This run uses the IHP SG13G2 PDK with a modified .lib file. The gates' delay, capacitance and power values were changed, so the results differ from those of the original IHP SG13G2. The other PDK files (.lef, .gds, wire RC) are unchanged.

`src/rtl/sync_bit_pkg.sv`:
```
// ---------------------------------------------------------------------------
// sync_bit_pkg
// Shared definitions for the synchronized-bit filter slice:
//   - sbState_t : filter FSM state (2-bit encoding, values are fixed)
//   - PEND_W    : width of the pending-sample counter
//   - satMax()  : largest value representable in a counter of a given width
// ---------------------------------------------------------------------------
package sync_bit_pkg;

    typedef enum logic [1:0] {
        STABLE_LO = 2'd0,
        PEND_HI   = 2'd1,
        STABLE_HI = 2'd2,
        PEND_LO   = 2'd3
    } sbState_t;

    localparam int PEND_W = 8;

    // Saturation ceiling for a width-bit counter (all ones).
    function automatic int unsigned satMax(input int unsigned width);
        return (32'd1 << width) - 32'd1;
    endfunction

endpackage

```
`src/rtl/sync_bit_sat_cnt.sv`:
```
// ---------------------------------------------------------------------------
// sync_bit_sat_cnt
// Saturating up-counter with synchronous clear.
//   sCLK : clock, posedge
//   sRST : asynchronous active-low reset (count -> 0)
//   en   : qualifies increments only
//   inc  : increment request
//   clr  : synchronous clear; wins over inc and ignores en
//   cnt  : current count, holds at all-ones instead of wrapping
// ---------------------------------------------------------------------------
module sync_bit_sat_cnt
    import sync_bit_pkg::*;
#(
    parameter int CW = 8
) (
    input  logic          sCLK,
    input  logic          sRST,
    input  logic          en,
    input  logic          inc,
    input  logic          clr,
    output logic [CW-1:0] cnt
);

    localparam logic [CW-1:0] MAX_CNT = CW'(satMax(CW));

    always_ff @(posedge sCLK or negedge sRST) begin
        if (!sRST) begin
            cnt <= '0;
        end else if (clr) begin
            cnt <= '0;
        end else if (en && inc && (cnt != MAX_CNT)) begin
            cnt <= cnt + CW'(1);
        end
    end

endmodule

```
`src/rtl/sync_bit_filter.sv`:
```
// ---------------------------------------------------------------------------
// sync_bit_filter
// Sits right after a two-register bit synchronizer in the destination domain.
// A level change on dD_IN is accepted only after STABLE_CNT consecutive
// identical samples; shorter excursions are discarded.
//
// Ports:
//   dCLK        : destination clock, posedge
//   dRST        : asynchronous active-low reset
//   dD_IN       : synchronized input bit
//   dEN         : enable; 0 freezes FSM, pending count, level and counters
//   dCNT_CLR    : synchronous clear of the event counter(s), ignores dEN
//   dQ          : filtered level (registered)
//   dRISE/dFALL : single-cycle pulses on accepted 0->1 / 1->0
//   dEVT_CNT    : saturating count of accepted rises
//   dGLITCH_CNT : saturating count of aborted attempts
//                 (only when SYNC_BIT_FILTER_GLITCH_CNT_EN is defined)
//
// Parameters: init (reset level), STABLE_CNT (1..255), CW (counter width).
// ---------------------------------------------------------------------------
module sync_bit_filter
    import sync_bit_pkg::*;
#(
    parameter logic init       = 1'b0,
    parameter int   STABLE_CNT = 4,
    parameter int   CW         = 8
) (
    input  logic          dCLK,
    input  logic          dRST,
    input  logic          dD_IN,
    input  logic          dEN,
    input  logic          dCNT_CLR,
    output logic          dQ,
    output logic          dRISE,
    output logic          dFALL,
    output logic [CW-1:0] dEVT_CNT
`ifdef SYNC_BIT_FILTER_GLITCH_CNT_EN
    ,
    output logic [CW-1:0] dGLITCH_CNT
`endif
);

    localparam sbState_t RESET_STATE = init ? STABLE_HI : STABLE_LO;
    // With a single required sample a change is accepted straight from the
    // stable state, so the pending states are never visited.
    localparam logic SINGLE = (STABLE_CNT == 1);

    sbState_t          state;
    logic [PEND_W-1:0] pend;
    logic [PEND_W-1:0] pendInc;
    logic              pendDone;
    logic              acceptRise;
    logic              acceptFall;

    assign pendInc  = pend + PEND_W'(1);
    assign pendDone = (pendInc == PEND_W'(STABLE_CNT));

    // Accept decisions are shared by the FSM and the event counter so the
    // count moves on the same edge that raises dRISE.
    assign acceptRise = dEN && dD_IN &&
                        (((state == STABLE_LO) && SINGLE) ||
                         ((state == PEND_HI) && pendDone));
    assign acceptFall = dEN && !dD_IN &&
                        (((state == STABLE_HI) && SINGLE) ||
                         ((state == PEND_LO) && pendDone));

    always_ff @(posedge dCLK or negedge dRST) begin
        if (!dRST) begin
            state <= RESET_STATE;
            pend  <= '0;
            dQ    <= init;
            dRISE <= 1'b0;
            dFALL <= 1'b0;
        end else begin
            // Pulses last one cycle; also forced low while disabled.
            dRISE <= 1'b0;
            dFALL <= 1'b0;
            if (dEN) begin
                if (acceptRise) begin
                    state <= STABLE_HI;
                    pend  <= '0;
                    dQ    <= 1'b1;
                    dRISE <= 1'b1;
                end else if (acceptFall) begin
                    state <= STABLE_LO;
                    pend  <= '0;
                    dQ    <= 1'b0;
                    dFALL <= 1'b1;
                end else begin
                    case (state)
                        STABLE_LO: begin
                            if (dD_IN) begin
                                state <= PEND_HI;
                                pend  <= PEND_W'(1);
                            end
                        end
                        PEND_HI: begin
                            if (dD_IN) begin
                                pend <= pendInc;
                            end else begin
                                state <= STABLE_LO;
                                pend  <= '0;
                            end
                        end
                        STABLE_HI: begin
                            if (!dD_IN) begin
                                state <= PEND_LO;
                                pend  <= PEND_W'(1);
                            end
                        end
                        PEND_LO: begin
                            if (!dD_IN) begin
                                pend <= pendInc;
                            end else begin
                                state <= STABLE_HI;
                                pend  <= '0;
                            end
                        end
                        default: begin
                            state <= RESET_STATE;
                            pend  <= '0;
                        end
                    endcase
                end
            end
        end
    end

    sync_bit_sat_cnt #(
        .CW (CW)
    ) uEvtCnt (
        .sCLK (dCLK),
        .sRST (dRST),
        .en   (dEN),
        .inc  (acceptRise),
        .clr  (dCNT_CLR),
        .cnt  (dEVT_CNT)
    );

`ifdef SYNC_BIT_FILTER_GLITCH_CNT_EN
    // An attempt is aborted when the input reverts before the pending count
    // reaches STABLE_CNT.
    logic abortAttempt;

    assign abortAttempt = dEN &&
                          (((state == PEND_HI) && !dD_IN) ||
                           ((state == PEND_LO) &&  dD_IN));

    sync_bit_sat_cnt #(
        .CW (CW)
    ) uGlitchCnt (
        .sCLK (dCLK),
        .sRST (dRST),
        .en   (dEN),
        .inc  (abortAttempt),
        .clr  (dCNT_CLR),
        .cnt  (dGLITCH_CNT)
    );
`else
    // Glitch counter not built: aborted attempts are simply dropped.
`endif

endmodule

```
`config.mk`:
```
export PLATFORM = ihp-sg13g2
export DESIGN_NAME = sync_bit_filter
export DESIGN_NICKNAME = d
export VERILOG_FILES = /design/src/rtl/sync_bit_pkg.sv /design/src/rtl/sync_bit_sat_cnt.sv /design/src/rtl/sync_bit_filter.sv
export SDC_FILE = /design/constraint.sdc
export NUM_CORES = 1
export LEC_CHECK = 0
export ABC_AREA = 1
export BUFFER_PORTS_ARGS = -buffer_cell sg13g2_buf_2
export CAP_MARGIN = 20
export CORE_ASPECT_RATIO = 0.7
export CORE_UTILIZATION = 30
export DETAILED_ROUTE_END_ITERATION = 12
export LIB_FILES = /design/modified/sg13g2_stdcell_typ_1p20V_25C.lib
export SLEW_MARGIN = 25
export SYNTH_ARGS = -nofsm -noshare
export SYNTH_HDL_FRONTEND = slang
export SYNTH_SLANG_ARGS = --single-unit
```
`constraint.sdc`:
```
create_clock -name dCLK -period 1.75 [get_ports dCLK]
set_input_delay 0.2625 -clock dCLK [delete_from_list [all_inputs] [get_ports dCLK]]
set_output_delay 0.2625 -clock dCLK [all_outputs]
set_load 0.03 [all_outputs]
```
`ihp-sg13g2_excerpts/config.mk`:
```
# Some lines of ihp-sg13g2/config.mk
# The design's config.mk overrides what is set with ?=.
export DONT_USE_CELLS += \
sg13g2_lgcp_1 \
sg13g2_sighold \
sg13g2_slgcp_1 \
sg13g2_dfrbp_2
export CORE_MARGIN ?= 17.5
export PLACE_DENSITY ?= 0.65
export MIN_ROUTING_LAYER    ?= Metal2
export MAX_ROUTING_LAYER    ?= Metal5
```
`ihp-sg13g2_excerpts/tech.lef`:
```
# Some lines of ihp-sg13g2/lef/sg13g2_tech.lef
LAYER Metal2
  TYPE ROUTING ;
  DIRECTION VERTICAL ;
  PITCH 0.48 ;
  WIDTH 0.20 ;
END Metal2
LAYER Metal3
  TYPE ROUTING ;
  DIRECTION HORIZONTAL ;
  PITCH 0.42 ;
  WIDTH 0.20 ;
END Metal3
LAYER Metal4
  TYPE ROUTING ;
  DIRECTION VERTICAL ;
  PITCH 0.48 ;
  WIDTH 0.20 ;
END Metal4
LAYER Metal5
  TYPE ROUTING ;
  DIRECTION HORIZONTAL ;
  PITCH 0.42 ;
  WIDTH 0.20 ;
END Metal5
# Some lines of ihp-sg13g2/lef/sg13g2_stdcell.lef
SITE CoreSite
  CLASS CORE ;
  SIZE 0.48 BY 3.78 ;
END CoreSite
```
`ihp-sg13g2_excerpts/setRC.tcl`:
```
# Some lines of ihp-sg13g2/setRC.tcl
# Resistance in kohm and capacitance in pF, per um of wire. Final timing uses extracted values instead.
set_layer_rc -layer Metal2 -resistance 2.53519E-03 -capacitance 1.69121E-04
set_layer_rc -layer Metal3 -resistance 1.54329E-03 -capacitance 1.82832E-04
set_layer_rc -layer Metal4 -resistance 6.31424E-04 -capacitance 1.66454E-04
set_layer_rc -layer Metal5 -resistance 6.84051E-04 -capacitance 8.57431E-05
set_wire_rc -signal -resistance 2.07259E-03 -capacitance 1.73072E-04
set_wire_rc -clock -resistance 2.48603E-03 -capacitance 1.44812E-04
```
`ihp-sg13g2_excerpts/modified/cells.lib`:
```
/* Modified .lib (not the original IHP SG13G2 values) */
/* Excerpt of the modified library that the flow read. It holds, for a selection of cell families,
   the type with the most instances after synthesis of run 1. Some cells of the worst setup path
   after layout of run 1 are included. Some of that path's arcs have their delay table, with only
   the index points near the path's slews and loads. The other tables are samples, cut to their
   first index points. Other cells, attributes and tables are omitted. */
/* /design/modified/sg13g2_stdcell_typ_1p20V_25C.lib (modified) */
library (sg13g2_stdcell_typ_1p20V_25C) {
  delay_model : table_lookup;
  capacitive_load_unit (1,pf);
  leakage_power_unit : "1pW";
  time_unit : "1ns";
  voltage_unit : "1V";
  nom_voltage : 1.2;
  power_lut_template (POWER_7x7ds1) {
    variable_1 : input_transition_time;
    variable_2 : total_output_net_capacitance;
  }
  lu_table_template (TIMING_DELAY_7x7ds1) {
    variable_1 : input_net_transition;
    variable_2 : total_output_net_capacitance;
  }
  power_lut_template (passive_POWER_7x1ds1) {
    variable_1 : input_transition_time;
  }
  cell (sg13g2_a21oi_1) {
    area : 9.072;
    cell_leakage_power : 129.359;
    pin (Y) {
      direction : "output";
      function : "!((A1*A2)+B1)";
      timing () {
        related_pin : "A1";
        timing_sense : negative_unate;
        timing_type : combinational;
        cell_rise (TIMING_DELAY_7x7ds1) {
          index_1 ("0.0186, 0.0966, 0.174");
          index_2 ("0.001, 0.0234");
          values ( \
            "0.087253, 0.332388", \
            "0.135125, 0.392761", \
            "0.16133, 0.443521" \
          );
        }
      }
    }
    pin (A1) {
      direction : "input";
      capacitance : 0.00241114;
    }
    pin (A2) {
      direction : "input";
      capacitance : 0.00243959;
    }
    pin (B1) {
      direction : "input";
      capacitance : 0.00230263;
    }
  }
  cell (sg13g2_buf_1) {
    area : 7.2576;
    cell_leakage_power : 161.063;
    pin (X) {
      direction : "output";
      function : "A";
      timing () {
        related_pin : "A";
        timing_sense : positive_unate;
        timing_type : combinational;
        cell_fall (TIMING_DELAY_7x7ds1) {
          index_1 ("0.174, 0.3294, 0.6408");
          index_2 ("0.001, 0.0234");
          values ( \
            "0.150752, 0.233754", \
            "0.189797, 0.278262", \
            "0.241198, 0.339299" \
          );
        }
      }
    }
    pin (A) {
      direction : "input";
      capacitance : 0.00248973;
    }
  }
  cell (sg13g2_dfrbpq_1) {
    area : 48.9888;
    cell_leakage_power : 689.197;
    pin (Q) {
      direction : "output";
      function : "IQ";
    }
    pin (CLK) {
      direction : "input";
      capacitance : 0.00240962;
      internal_power () {
        rise_power (passive_POWER_7x1ds1) {
          index_1 ("0.0186, 0.0966, 0.174");
          values ( \
            "0.0138085, 0.0133256, 0.0133586" \
          );
        }
      }
    }
    pin (D) {
      direction : "input";
      capacitance : 0.00123507;
    }
    pin (RESET_B) {
      direction : "input";
      capacitance : 0.00442539;
    }
    ff (IQ,IQN) {
      clear : "RESET_B'";
      clocked_on : "CLK";
      next_state : "D";
    }
  }
  cell (sg13g2_dfrbpq_2) {
    area : 50.8032;
    pin (Q) {
      direction : "output";
      function : "IQ";
      timing () {
        related_pin : "CLK";
        timing_sense : non_unate;
        timing_type : rising_edge;
        cell_rise (TIMING_DELAY_7x7ds1) {
          index_1 ("0.0186, 0.0966, 0.174");
          index_2 ("0.001, 0.0468");
          values ( \
            "0.211024, 0.301449", \
            "0.258335, 0.348749", \
            "0.290701, 0.381095" \
          );
        }
      }
    }
    pin (CLK) {
      direction : "input";
      capacitance : 0.00241778;
    }
    pin (D) {
      direction : "input";
      capacitance : 0.00123825;
    }
    pin (RESET_B) {
      direction : "input";
      capacitance : 0.00446373;
    }
    ff (IQ,IQN) {
      clear : "RESET_B'";
      clocked_on : "CLK";
      next_state : "D";
    }
  }
  cell (sg13g2_inv_1) {
    area : 5.4432;
    cell_leakage_power : 71.1936;
    pin (Y) {
      direction : "output";
      function : "!(A)";
      timing () {
        related_pin : "A";
        timing_sense : negative_unate;
        timing_type : combinational;
        cell_rise (TIMING_DELAY_7x7ds1) {
          index_1 ("0.0186, 0.0966, 0.174");
          index_2 ("0.001, 0.0234, 0.039");
          values ( \
            "0.0265285, 0.109517, 0.165297", \
            "0.0513851, 0.164319, 0.222321", \
            "0.0638025, 0.207729, 0.272496" \
          );
        }
      }
      internal_power () {
        related_pin : "A";
        rise_power (POWER_7x7ds1) {
          index_1 ("0.0186, 0.0966");
          index_2 ("0.001, 0.0234, 0.039");
          values ( \
            "0.00173094, 0.00222588, 0.00221908", \
            "0.00173043, 0.00195037, 0.00203776" \
          );
        }
      }
    }
    pin (A) {
      direction : "input";
      capacitance : 0.0026954;
    }
  }
  cell (sg13g2_nand2_1) {
    area : 7.2576;
    cell_leakage_power : 121.056;
    pin (Y) {
      direction : "output";
      function : "!(A*B)";
      internal_power () {
        related_pin : "B";
        rise_power (POWER_7x7ds1) {
          index_1 ("0.0186, 0.0966, 0.174");
          index_2 ("0.001, 0.0234");
          values ( \
            "0.00151534, 0.00162995", \
            "0.00139683, 0.0015242", \
            "0.00148721, 0.0014763" \
          );
        }
      }
    }
    pin (A) {
      direction : "input";
      capacitance : 0.0023376;
    }
    pin (B) {
      direction : "input";
      capacitance : 0.00241228;
    }
  }
  cell (sg13g2_nand2_2) {
    area : 10.8864;
    pin (Y) {
      direction : "output";
      function : "!(A*B)";
      timing () {
        related_pin : "A";
        timing_sense : negative_unate;
        timing_type : combinational;
        cell_rise (TIMING_DELAY_7x7ds1) {
          index_1 ("0.0966, 0.174, 0.3294");
          index_2 ("0.001, 0.0468, 0.078");
          values ( \
            "0.0475457, 0.157809, 0.212561", \
            "0.058467, 0.198815, 0.260047", \
            "0.0715602, 0.262726, 0.339858" \
          );
        }
      }
    }
    pin (A) {
      direction : "input";
      capacitance : 0.00452921;
    }
    pin (B) {
      direction : "input";
      capacitance : 0.00462764;
    }
  }
  cell (sg13g2_nand3_1) {
    area : 9.072;
    pin (Y) {
      direction : "output";
      function : "!(A*B*C)";
      timing () {
        related_pin : "A";
        timing_sense : negative_unate;
        timing_type : combinational;
        cell_fall (TIMING_DELAY_7x7ds1) {
          index_1 ("0.0186, 0.0966");
          index_2 ("0.001, 0.0234");
          values ( \
            "0.0535941, 0.219896", \
            "0.0846931, 0.264839" \
          );
        }
      }
    }
    pin (A) {
      direction : "input";
      capacitance : 0.00233261;
    }
    pin (B) {
      direction : "input";
      capacitance : 0.00243769;
    }
    pin (C) {
      direction : "input";
      capacitance : 0.00241313;
    }
  }
  cell (sg13g2_nor2_1) {
    area : 7.2576;
    cell_leakage_power : 78.7773;
    pin (Y) {
      direction : "output";
      function : "!(A+B)";
    }
    pin (A) {
      direction : "input";
      capacitance : 0.00340556;
    }
    pin (B) {
      direction : "input";
      capacitance : 0.00326935;
    }
  }
  cell (sg13g2_nor2_2) {
    area : 10.8864;
    pin (Y) {
      direction : "output";
      function : "!(A+B)";
      timing () {
        related_pin : "B";
        timing_sense : negative_unate;
        timing_type : combinational;
        cell_rise (TIMING_DELAY_7x7ds1) {
          index_1 ("0.0966, 0.174");
          index_2 ("0.001, 0.0234");
          values ( \
            "0.0830517, 0.21452", \
            "0.100055, 0.260197" \
          );
        }
      }
    }
    pin (A) {
      direction : "input";
      capacitance : 0.00649972;
    }
    pin (B) {
      direction : "input";
      capacitance : 0.00627684;
    }
  }
  cell (sg13g2_o21ai_1) {
    area : 9.072;
    cell_leakage_power : 126.64;
    pin (Y) {
      direction : "output";
      function : "!((A1+A2)*B1)";
      timing () {
        related_pin : "A1";
        timing_sense : negative_unate;
        timing_type : combinational;
        cell_rise (TIMING_DELAY_7x7ds1) {
          index_1 ("0.0186, 0.0966");
          index_2 ("0.001, 0.0234, 0.039");
          values ( \
            "0.12633, 0.422655, 0.62556", \
            "0.180208, 0.4839, 0.68734" \
          );
        }
      }
    }
    pin (A1) {
      direction : "input";
      capacitance : 0.00262981;
    }
    pin (A2) {
      direction : "input";
      capacitance : 0.00260567;
    }
    pin (B1) {
      direction : "input";
      capacitance : 0.00250351;
    }
  }
  cell (sg13g2_xnor2_1) {
    area : 14.5152;
    cell_leakage_power : 165.552;
    pin (Y) {
      direction : "output";
      function : "!(A^B)";
      timing () {
        related_pin : "A";
        timing_sense : non_unate;
        timing_type : combinational;
        cell_rise (TIMING_DELAY_7x7ds1) {
          index_1 ("0.0186, 0.0966, 0.174");
          index_2 ("0.001, 0.0234");
          values ( \
            "0.083226, 0.285215", \
            "0.125365, 0.334432", \
            "0.151542, 0.376942" \
          );
        }
      }
    }
    pin (A) {
      direction : "input";
      capacitance : 0.00500339;
    }
    pin (B) {
      direction : "input";
      capacitance : 0.0045286;
    }
  }
}
```
(results with the modified .lib)
# After elaboration in Yosys (flattened, before gate mapping)
# Cells that the tools add are included.
# op_classes
addsub	2
mux	23
n_eq_ne	9
n_reduce_logical	15
# ops
operator	n
8-bit 2-to-1 mux	8
8-bit case mux with 4 select lines	1
8-bit by 1-bit adder with 8-bit output (second input constant)	2
4-bit by 3-bit != test with 1-bit output (second input constant)	4
2-bit 2-to-1 mux	6
8-bit by 3-bit equality test with 1-bit output (second input constant)	1
1-bit logical AND	8
8-bit != test (second input constant)	1
2-bit case mux with 4 select lines	1
1-bit 2-to-1 mux	7
5-bit AND reduction	1
2-bit equality test (second input constant)	2
2-bit nonzero test	2
3-bit AND reduction	1
2-bit by 1-bit equality test with 1-bit output (second input constant)	1
2-bit zero test	1
2-bit AND reduction	1
1-bit zero test	1
# word_totals
register_bits	21
inputBits	5
wordCells	55

# Depth between registers and ports, before layout
# Gate-level depths: netlist of run 1.
# logic_depth
depth_word	8
ltp_mapped	14
mapped_depth_nobuf	14

# Modules after synthesis
# A second synthesis of run 1 with hierarchy kept.
# unflattened
hier_cells	153
area_unflattened_um2	2111.9
# modules_own_cells
mod	n_inst	cells_each	area_each_um2	seq_area_each_um2
sync_bit_filter	1	87	1237.3	636.9
sync_bit_sat_cnt	1	66	874.5	391.9

# Worst setup path before layout of run 1
# OpenSTA, ideal clock, no wires.
# synth_timing
path_type	register -> register
from	register pend[2]
to	register uEvtCnt.cnt[0]
path_stages_with_launch	11
period_less_slack_ps	1632
setup_slack_ps	118
t_arrival_ps	1478
setup_time_ps	154
cell_sequence	dfrbpq_1 nand3_1 nor2_2 nand4_1 nand2_1 nand2_2 nor2_2 nand4_1 nand2_2 nand2_1 nand2_1
# synth_via
elab_chain_cells	7
# synth_rtl
element	line_no	text
start, declared	sync_bit_filter.sv:49	logic [PEND_W-1:0] pend;
start signal, assigned	sync_bit_filter.sv:99	pend <= pendInc;
start signal, assigned	sync_bit_filter.sv:113	pend <= pendInc;
8-bit by 1-bit adder with 8-bit output	sync_bit_filter.sv:55	assign pendInc = pend + PEND_W'(1);
8-bit by 3-bit equality test with 1-bit output	sync_bit_filter.sv:56	assign pendDone = (pendInc == PEND_W'(STABLE_CNT));
1-bit logical AND	sync_bit_filter.sv:62	((state == PEND_HI) && pendDone));
1-bit logical AND	sync_bit_filter.sv:60	assign acceptRise = dEN && dD_IN &&
1-bit logical AND (2 in a row)	sync_bit_sat_cnt.sv:31	end else if (en && inc && (cnt != MAX_CNT)) begin
2-bit nonzero test (no source line)	-	
end signal, assigned	sync_bit_sat_cnt.sv:32	cnt <= cnt + CW'(1);
end, declared	sync_bit_sat_cnt.sv:21	output logic [CW-1:0] cnt
# Every way passes these cells.
# A chain may end at the register's enable or synchronous reset.

# Worst setup path after layout of run 1
# layout_timing
from	register pend[0]
to	register uEvtCnt.cnt[1]
# Same word-level chain as after synthesis.

# The excerpt's cells in the synthesized netlist of run 1
# synth_cell_usage
cell	n	total_area_um2
nand2_1	49	355.6
inv_1	38	206.8
dfrbpq_1	21	1028.8
nand3_1	16	145.2
o21ai_1	8	72.6
nor2_1	5	36.3
nand2_2	4	43.5
nor2_2	2	21.8
a21oi_1	2	18.1
xnor2_1	1	14.5
buf_1	1	7.3
other types (6)	19	195.9
total	166	2146.4

# Worst setup path after layout of run 1, arc by arc
# Loads are pin plus wire capacitance. Wire resistance can move a delay away from a plain table lookup.
# layout_path_start
path_type	register -> register
launch_clock_arrival_ns	0.2883
# layout_arcs
cell	pins	edges	input_wire_delay_ns	input_slew_ns	load_cap_pF	cell_delay_ns
dfrbpq_2	CLK to Q	rise to rise	0.0000	0.0628	0.0142	0.2639
nand3_1	A to Y	rise to fall	0.0002	0.0531	0.0105	0.1405
nor2_2	B to Y	fall to rise	0.0001	0.1340	0.0066	0.1274
nand4_1	A to Y	rise to fall	0.0001	0.1015	0.0118	0.2132
nand2_2	A to Y	fall to rise	0.0000	0.2079	0.0110	0.0943
nand2_2	A to Y	rise to fall	0.0001	0.0763	0.0139	0.0926
nor2_2	A to Y	fall to rise	0.0001	0.0733	0.0134	0.1540
nand4_1	A to Y	rise to fall	0.0001	0.1230	0.0115	0.2187
buf_1	A to X	fall to fall	0.0000	0.2017	0.0097	0.1902
nand3_1	A to Y	fall to rise	0.0001	0.0623	0.0030	0.0556
nand2_1	B to Y	rise to fall	0.0000	0.0514	0.0034	0.0682
# layout_capture
t_arrival_ns	1.9077
required_ns	1.8908
setup_slack_ns	-0.0169

(results with the modified .lib)
==> run_results.csv, run 1 <==
group,metric,value,unit
die,fp.dieW,136,um
critical_path,crit_fanout,4,
critical_path,endpoint_kind,"flop",
route,drt_iter0_drc,54,
die,dieArea,14400,um2
cells_and_area,fin_nets,209,
power_and_ir_drop,p_int,1160,uW
die,core-area,6860,um2
route,via_per_inst,5.43,
global_routing,grt_remaining_overflow,0,
route,drt-wirelength-per-cell,18.4,um
worst_hold_path,min_path_type,"in2reg",
cells_and_area,drive_gt1_share,19.5,%
timing,final-setup-viol-count,4,
power_and_ir_drop,combPwrFrac,17.5,%
clock_tree,clk-insertion-delay-late,0.29,ns
cells_and_area,fill_cells,468,
global_routing,grtUsageTotal,3.99,%
placement,dp_hpwl,2910,um
worst_hold_path,hold_depth,4,
synthesis,ys.warnings.count,1,
critical_path,crit_family,"simple AND/OR/NAND/NOR gates",
global_routing,grt_first_pass_wirelength,6290,um
synthesis,synthesis.area,2150,um2
timing,finalClockSkew,0.00878,ns
route,drcViolationCount,0,
timing,hold_viol,0,
critical_path,cp.required,1.89,ns
global_routing,grt_start_max_net_pins,9,
synthesis,synth_seq_cells,21,
synthesis,synthCells,166,
worst_hold_path,hp-start,"dCNT_CLR",
power_and_ir_drop,peakVddDrop,6.11,mV
critical_path,startpoint_type,"flop",
power_and_ir_drop,seqPwrFrac,66.6,%
synthesis,yosysSeqAreaShare,47.9,%
route,vias,1114,
timing,max_freq,0.566,GHz
clock_tree,numCtsBuffers,5,
clock_tree,cts_tree,"built",
placement,dpl_worst_slack,-0.00606,ns
critical_path,path_cells,"nand3_1 > nor2_2 > nand4_1 > nand2_2 > nand2_2 > nor2_2 > nand4_1 > buf_1 > nand3_1 > nand2_1",
timing,relSlewSlack,87.9,%
timing,setup_slack,-0.0169,ns
synthesis,synth-compound-area-share,5.32,%
timing,post-route-period-util,101,%
synthesis,synth_comb_area_leader,"simple AND/OR/NAND/NOR gates",
die,n_tap_cell,0,
placement,io_buffers,15,
status,violations,"negative setup slack",
timing,fin_crit,1.77,ns
critical_path,arrival,1.91,ns
power_and_ir_drop,pwr-share-clk,15.8,%
power_and_ir_drop,p_sw_share,20.8,%
die,ios,16,
critical_path,slowest_delay,0.26,ns
synthesis,synth.avg_cell_area,12.9,um2
clock_tree,cts.sinks,21,
cells_and_area,area_growth_syn_to_layout,17.8,%
critical_path,ff2ff_path_depth,10,
synthesis,synth_mux_area_share,0,%
job,maxCapViolCount,0,
cells_and_area,area.sequential,1030,um2
power_and_ir_drop,leakage,0.410,uW
timing,timing.hold.ws,0.257,ns
die,start_util,31.3,%
placement,gp_congestion,0.464,
route,routed_wl,3780,um
timing,drv_slew,0,
timing,worstMarginPinSlew,0.305,ns
clock_tree,cts-root-buf,"buf_4",
synthesis,synthesis.nets,171,
clock_tree,clk_path_buf_depth,2,
power_and_ir_drop,powerDensity,577,nW/um2
timing,drv_fanout,0,
critical_path,worst_r2r_endpoint,"uEvtCnt.cnt[1]",
worst_hold_path,hold_end,"uEvtCnt.cnt[0]",
critical_path,rr_startpoint,"pend[0]",
clock_tree,htreeDepth,2,
critical_path,r2r_slack,-0.02,ns
critical_path,crit_buf_inv,1,
clock_tree,cts.clk_slew.worst_paths,0.06,ns
route,ant_nets,0,
cells_and_area,multi_input_area,925,um2
die,num_rows,18,
synthesis,synth_cell_types,17,
cells_and_area,final_cell_mix,"nand2_1, inv_1, buf_1, dfrbpq_1",
synthesis,synth_xor_area_share,0.676,%
timing,rsz0062_at_grt,"yes",
synthesis,synthSimpleGateAreaFrac,36.1,%
global_routing,grt_pass1_vias,1159,
critical_path,slowest_stage,"dfrbpq_2",
route,first_pass_iters,4,
power_and_ir_drop,power.switching,303,uW
global_routing,antenna_found_initial,0,
cells_and_area,n_antenna_cell,0,
cells_and_area,final_common_cell,"nand2_1",
status,status,"finished with violations",
die,die_h,106,um
critical_path,critPathKind,"reg2reg",
[worst min-delay path, cell delays in order]
cell	delay, ns
buf_2	0.09
nor2_1	0.06
nand2_1	0.05
nand2_1	0.05
[registers in the layout, summed over array words and instances, names as in the netlist]
register	flops
dQ	1
uEvtCnt.cnt	8
pend	8
dFALL	1
dRISE	1
state	2
[power by group through the flow]
stage	combinational (uW)	clock (uW)	sequential, uW
floorplan	133	0	1000
global placement	238	0	982
detailed placement	237	0	982
CTS	239	240	969
global route	292	260	978
finish	256	231	973
[routing by layer]
layer	vias up	wire length [um]	share of wire (%)	GRT usage [%]
Metal5	-	0	0	0
Metal3	13	1970	52	7.47
Metal4	0	54	1.4	0
Metal2	494	1750	46	8.56
Metal1	607	-	-	-
[synthesized netlist by cell type]
library cell | instances | area (um2)
a22oi_1 | 1 | 10.8
nand2_2 | 4 | 43.5
a21o_1 | 1 | 12.7
inv_1 | 38 | 207
a21oi_1 | 2 | 18.1
nand3b_1 | 1 | 12.7
nand2_1 | 49 | 356
nor2_1 | 5 | 36.3
o21ai_1 | 8 | 72.6
xnor2_1 | 1 | 14.5
dfrbpq_1 | 21 | 1030
nand3_1 | 16 | 145
nor2_2 | 2 | 21.8
buf_1 | 1 | 7.26
nand2b_1 | 6 | 54.4
nor3_1 | 2 | 18.1
nand4_1 | 8 | 87.1
[layout make-up]
class | instances | area share (%)
timing repair buffer | 32 | 10.3
multi-input combinational | 106 | 36.6
clock buffer | 8 | 3.73
sequential | 21 | 40.8
inverter | 38 | 8.54
[stage by stage]
stage | std cells | setup TNS [ns] | instance area (um2) | utilization (%) | power [uW]
after global placement | 192 | 0 | 2360 | 34.4 | 1220
after floorplan | 166 | 0 | 2150 | - | 1130
after detailed placement | 192 | -0.00606 | 2360 | 34.4 | 1220
after CTS | 203 | -0.0158 | 2480 | 36.2 | 1450
final | 205 | -0.0342 | 2530 | 36.9 | 1460
after global routing | 205 | -1.93 | 2530 | 36.9 | 1530
[logic make-up (layout without fill, tap and decap cells)]
kind of cell | after synthesis | in the layout
AND/OR/NAND/NOR | 93 | 93
buffers and inverters | 39 | 78
flip-flops | 21 | 21
AO/OA/AOI/OAI | 12 | 12
XOR/XNOR | 1 | 1
[timing repair]
item | 4_1_cts | 5_1_grt
setup buffers | 3 | 2
cloned | 0 | 0
hold buffers | 0 | 0
resized for setup | 1 | 13
endpoints found under the setup margin | 7 | 13
pin swaps | 1 | 3
[worst max path at each step]
stage            start              to  slack (ns)  cells after the start
5_1_grt        pend[0]  uEvtCnt.cnt[1]       -0.23                     10
3_5_place_dp   pend[0]  uEvtCnt.cnt[1]      -0.006                     10
4_1_cts        pend[0]  uEvtCnt.cnt[1]       -0.02                     10
2_1_floorplan  pend[2]  uEvtCnt.cnt[0]        0.12                     10
6_report       pend[0]  uEvtCnt.cnt[1]       -0.02                     10
3_3_place_gp   pend[0]  uEvtCnt.cnt[1]        0.05                     10
(Power assumes the default switching activity.)
==> inputs of run 2 (changes only) <==
- CORE_ASPECT_RATIO: 0.7 -> unset
- CORE_UTILIZATION: 30 -> 49
- PLACE_DENSITY: unset -> 0.73
(results with the modified .lib)
==> run 2 against run 1 <==
Compared with the run above:
- the run now ends clean
- sequential power decreased by 0.6%
- non-clock buffer count shrank 4
- combinational power is essentially flat
- critical path type unchanged
==> run_results.csv, run 2 (synthesis results as in run 1) <==
group,metric,value,unit
clock_tree,clk-insertion-delay-late,0.30,ns
die,die_h,101,um
global_routing,grt_first_pass_wirelength,6010,um
power_and_ir_drop,peakVddDrop,4.95,mV
die,start_util,50.8,%
global_routing,grtUsageTotal,5.23,%
route,vias,1088,
die,dieArea,10200,um2
power_and_ir_drop,powerDensity,560,nW/um2
placement,io_buffers,15,
status,status,"completed",
global_routing,grt_start_max_net_pins,9,
clock_tree,cts.sinks,21,
timing,post-route-period-util,97.6,%
cells_and_area,fill_cells,244,
timing,final-setup-viol-count,0,
clock_tree,cts.clk_slew.worst_paths,0.09,ns
cells_and_area,area_growth_syn_to_layout,15.8,%
die,ios,16,
cells_and_area,top_regs,"pend: 8 flops, uEvtCnt.cnt: 8 flops, state: 2 flops",
clock_tree,cts_tree,"built",
critical_path,slowest_stage,"dfrbpq_2",
placement,gp_congestion,0.459,
cells_and_area,n_antenna_cell,0,
timing,relSlewSlack,89.1,%
timing,finalClockSkew,0.0101,ns
route,first_pass_iters,4,
timing,setup_slack,0.0416,ns
timing,rsz0062_at_grt,"yes",
clock_tree,clk_path_buf_depth,2,
critical_path,startpoint_type,"flop",
route,via_per_inst,5.41,
global_routing,grt_pass1_vias,1092,
critical_path,cp_common_cell,"nand2_2",
critical_path,slowest_delay,0.26,ns
critical_path,arrival,1.87,ns
route,wl_metal3,1330,um
power_and_ir_drop,leakage,0.174,uW
critical_path,crit_fanout,6,
placement,dpl_worst_slack,-0.107,ns
global_routing,antenna_found_initial,0,
cells_and_area,fin_area,2490,um2
worst_hold_path,min_path_type,"in2reg",
cells_and_area,final_cell_mix,"nand2_1, inv_1, buf_2",
timing,worstMarginPinSlew,0.273,ns
clock_tree,htreeDepth,2,
route,drt_iter0_drc,102,
placement,dp_hpwl,2790,um
die,num_rows,17,
placement,dpl-instance-area,2340,um2
global_routing,grt_remaining_overflow,0,
route,drcViolationCount,0,
cells_and_area,drive_gt1_share,19.4,%
job,maxCapViolCount,0,
cells_and_area,fin_nets,205,
timing,hold_viol,0,
critical_path,endpoint_kind,"flop",
critical_path,path_cells,"nand3_1 > nor2_2 > nand4_1 > nand2_2 > nand2_2 > nor2_2 > nand4_1 > buf_4 > nand2_2 > nand2_1 > nand2_1",
die,n_tap_cell,0,
route,routed_wl,3460,um
timing,setup_tns,0,ns
route,dr_wl_metal4,182,um
die,fp.dieW,101,um
timing,drv_fanout,0,
clock_tree,numCtsBuffers,5,
cells_and_area,post-route-util,58.8,%
die,core-area,4230,um2
cells_and_area,final_common_cell,"nand2_1",
clock_tree,cts-root-buf,"buf_2",
timing,fin_crit,1.71,ns
route,ant_nets,0,
route,metal2_length,1950,um
critical_path,critPathKind,"reg2reg",
critical_path,cp.required,1.91,ns
timing,max_freq,0.585,GHz
timing,drv_slew,0,
route,drt-wirelength-per-cell,17.2,um
run 2: changes by cell type in the layout (fill, tap and decap cells not counted), moves of 4 or more:
cell | before | now
buf_2 | 16 | 20
inv_1 | 33 | 38
buf_4 | 5 | 1
buf_1 | 19 | 15
inv_2 | 5 | 0
run 2: area by class of cell:
type	instances	area, um2	share of cell area [%]
Clock buffer	8	67.1	2.70
Timing Repair Buffer	28	238	9.56
Inverter	38	207	8.32
Sequential cell	21	1030	41.6
Multi-Input combinational cell	106	940	37.8
run 2: repair_timing:
item / CTS / global route
endpoints found under the hold margin: 0 / 0
setup endpoints to repair: 6 / 13
gates resized for setup: 5 / 7
pin swaps: 6 / 5
hold buffers: 0 / 0
setup buffers: 4 / 0
run 2: where the power goes:
group / internal (uW) / total (uW) / switching (uW)
Sequential: 938 / 967 / 28.7
Clock: 73.6 / 168 / 94.2
Combinational: 94.0 / 258 / 164
Total: 1110 / 1390 / 287
run 2: metrics by stage:
step / total power (uW) / instances / hold WS, ns
3_3_place_gp: 1210 / 189 / 0.351
2_1_floorplan: 1130 / 166 / 0.356
4_1_cts: 1390 / 201 / 0.222
3_5_place_dp: 1220 / 189 / 0.351
5_1_grt: 1460 / 201 / 0.241
6_report: 1390 / 201 / 0.246
run 2: path summary, 6_finish.rpt:
| kind | startpoint | to | slack (ns) | cells after the start |
|---|---|---|---|---|
| worst max-delay path | pend[0] | uEvtCnt.cnt[2] | 0.04 | 11 |
| worst min-delay path | dCNT_CLR | uEvtCnt.cnt[0] | 0.25 | 4 |
| worst max register to register | pend[0] | uEvtCnt.cnt[2] | 0.04 | 11 |
| worst min register to register | dQ | dQ | 0.38 | 2 |
| max in group asynchronous | dRST | pend[2] | 1.09 | 2 |
| min in group asynchronous | dRST | uEvtCnt.cnt[6] | 0.26 | 1 |
run 2: worst max-delay path, delay by kind of cell (launching register included):
kind / cells / cell delay (ns)
and+or+nand+nor: 10 / 1.14
buffers and inverters: 1 / 0.18
DFF: 1 / 0.26
run 2: metal layers:
layer,up-vias,part of all wire [%],global-route usage [%]
Metal1,601,-,-
Metal2,455,56,14.7
Metal3,32,38,7.05
Metal4,0,5.3,0.284
Metal5,-,0,0
==> inputs of run 3 (changes only) <==
- BUFFER_PORTS_ARGS: -buffer_cell sg13g2_buf_2 -> -buffer_cell sg13g2_buf_4
- PLACE_DENSITY: 0.73 -> 0.7
- clock period: 1.75 -> 1.8 ns (I/O delays scaled with it)
(results with the modified .lib)
==> run 3 against run 2 <==
Compared with the run above:
- the run now ends with negative setup slack unresolved
- utilization is 1.5 points higher
- routed wire length is 4.8% higher
- setup slack worse by 0.11 ns
- cell count is 1.5% lower
- maximum frequency is 8.5% lower
- critical path depth stayed put
- largest cell class unchanged
==> run_results.csv, run 3 (synthesis results as in run 1) <==
group,metric,value,unit
cells_and_area,post-route-util,60.3,%
timing,drv_slew,0,
die,num_rows,17,
global_routing,antenna_found_initial,0,
cells_and_area,fin_cells,198,
timing,worstMarginPinSlew,0.302,ns
route,ant_nets,0,
timing,post-route-period-util,104,%
clock_tree,numCtsBuffers,5,
power_and_ir_drop,peakVddDrop,6.23,mV
status,status,"finished with violations",
route,first_pass_iters,4,
die,fp.dieW,101,um
route,drt_iter0_drc,55,
clock_tree,cts-root-buf,"buf_2",
global_routing,grt_remaining_overflow,0,
cells_and_area,final_common_cell,"nand2_1",
critical_path,cp_common_cell,"nand2_2",
timing,drv_fanout,0,
timing,max_freq,0.536,GHz
route,drt-wirelength-per-cell,18.3,um
die,n_tap_cell,0,
die,die_h,101,um
placement,dp.cells,186,
route,vias,1121,
timing,finalClockSkew,0.0143,ns
die,start_util,50.8,%
placement,io_buffers,15,
job,maxCapViolCount,0,
cells_and_area,fill_cells,226,
critical_path,slowest_stage,"dfrbpq_2",
power_and_ir_drop,leakage,0.174,uW
placement,dp_hpwl,2850,um
power_and_ir_drop,powerDensity,537,nW/um2
global_routing,grt_pass1_vias,1018,
route,dr_wl_metal4,91,um
route,routed_wl,3630,um
die,dieArea,10200,um2
global_routing,grt_first_pass_wirelength,5970,um
timing,fin_crit,1.87,ns
clock_tree,cts.sinks,21,
critical_path,startpoint_type,"flop",
clock_tree,cts_tree,"built",
timing,rsz0062_at_grt,"yes",
cells_and_area,final_cell_mix,"nand2_1, inv_1, dfrbpq_1",
timing,hold_viol,0,
critical_path,endpoint_kind,"flop",
critical_path,cp.required,1.96,ns
cells_and_area,top_regs,"pend: 8 flops, uEvtCnt.cnt: 8 flops, state: 2 flops",
timing,relSlewSlack,88.0,%
placement,gp_congestion,0.481,
critical_path,path_cells,"nand3_1 > nor2_2 > nand4_1 > nand2_2 > nand2_2 > nor2_2 > buf_2 > nand4_1 > nand2b_1 > nand2_2 > inv_2",
cells_and_area,multi_input_area,936,um2
critical_path,crit_fanout,4,
worst_hold_path,min_path_type,"in2async",
cells_and_area,n_antenna_cell,0,
critical_path,slowest_delay,0.28,ns
clock_tree,cts.clk_slew.worst_paths,0.09,ns
route,via_per_inst,5.66,
global_routing,grt_start_max_net_pins,9,
timing,setup_slack,-0.0668,ns
status,violations,"negative setup slack",
die,ios,16,
cells_and_area,area_growth_syn_to_layout,18.7,%
timing,final-setup-viol-count,8,
clock_tree,htreeDepth,2,
critical_path,critPathKind,"reg2reg",
global_routing,grtUsageTotal,5.24,%
route,wl_metal3,1540,um
clock_tree,clk-insertion-delay-late,0.30,ns
cells_and_area,drive_gt1_share,21.2,%
critical_path,arrival,2.03,ns
cells_and_area,area.sequential,1030,um2
clock_tree,clk_path_buf_depth,2,
die,core-area,4230,um2
cells_and_area,fin_nets,202,
route,metal2_length,2000,um
route,drcViolationCount,0,
clock_tree,hold_buffers,0,
-- run 3: what timing repair did --
action / CTS / global route
resized for setup: 1 / 14
setup endpoints to repair: 5 / 11
setup buffers: 2 / 2
pin swaps: 3 / 6
-- run 3: layout make-up --
type | count | share of cell area, %
clock buffer | 8 | 2.64
inverter | 38 | 8.33
multi-input combinational | 106 | 36.8
sequential | 21 | 40.5
timing repair buffer | 25 | 11.8
-- run 3: critical path: cells and delay by family (launching register included) --
kind / cells / cell delay, ns
simple gates: 9 / 1.24
buf+inv: 2 / 0.20
flops: 1 / 0.28
-- run 3: path summary, 6_finish.rpt --
check | from | end | slack (ns) | depth (start not counted)
worst max-delay path | pend[0] | uEvtCnt.cnt[4] | -0.07 | 11
worst min-delay path | dRST | uEvtCnt.cnt[6] | 0.24 | 1
worst max register to register | pend[0] | uEvtCnt.cnt[4] | -0.07 | 11
worst min register to register | dQ | dQ | 0.38 | 2
max in group asynchronous | dRST | dQ | 1.12 | 2
min in group dCLK | dCNT_CLR | uEvtCnt.cnt[0] | 0.25 | 4
-- run 3: report_power, final --
group	internal (uW)	switching (uW)	total, uW
Clock	71.6	94.8	167
Combinational	97.7	158	256
Sequential	909	35.9	945
-- run 3: routing by layer --
layer,GRT usage [%],part of all wire [%]
Metal2,13.7,55
Metal3,7.92,43
Metal4,0.189,2.5
Metal5,0,0
-- run 3: per-stage QoR --
stage / setup TNS, ns / power, uW / instance area (um2) / hold slack [ns] / setup WS [ns]
after global routing: -2.25 / 1430 / 2550 / 0.213 / -0.231
after floorplan: 0 / 1100 / 2150 / 0.356 / 0.168
after CTS: 0 / 1350 / 2490 / 0.233 / 0.000648
after global placement: 0 / 1180 / 2400 / 0.358 / 0.0545
after detailed placement: -0.443 / 1190 / 2400 / 0.367 / -0.0974
final: -0.376 / 1370 / 2550 / 0.242 / -0.0668
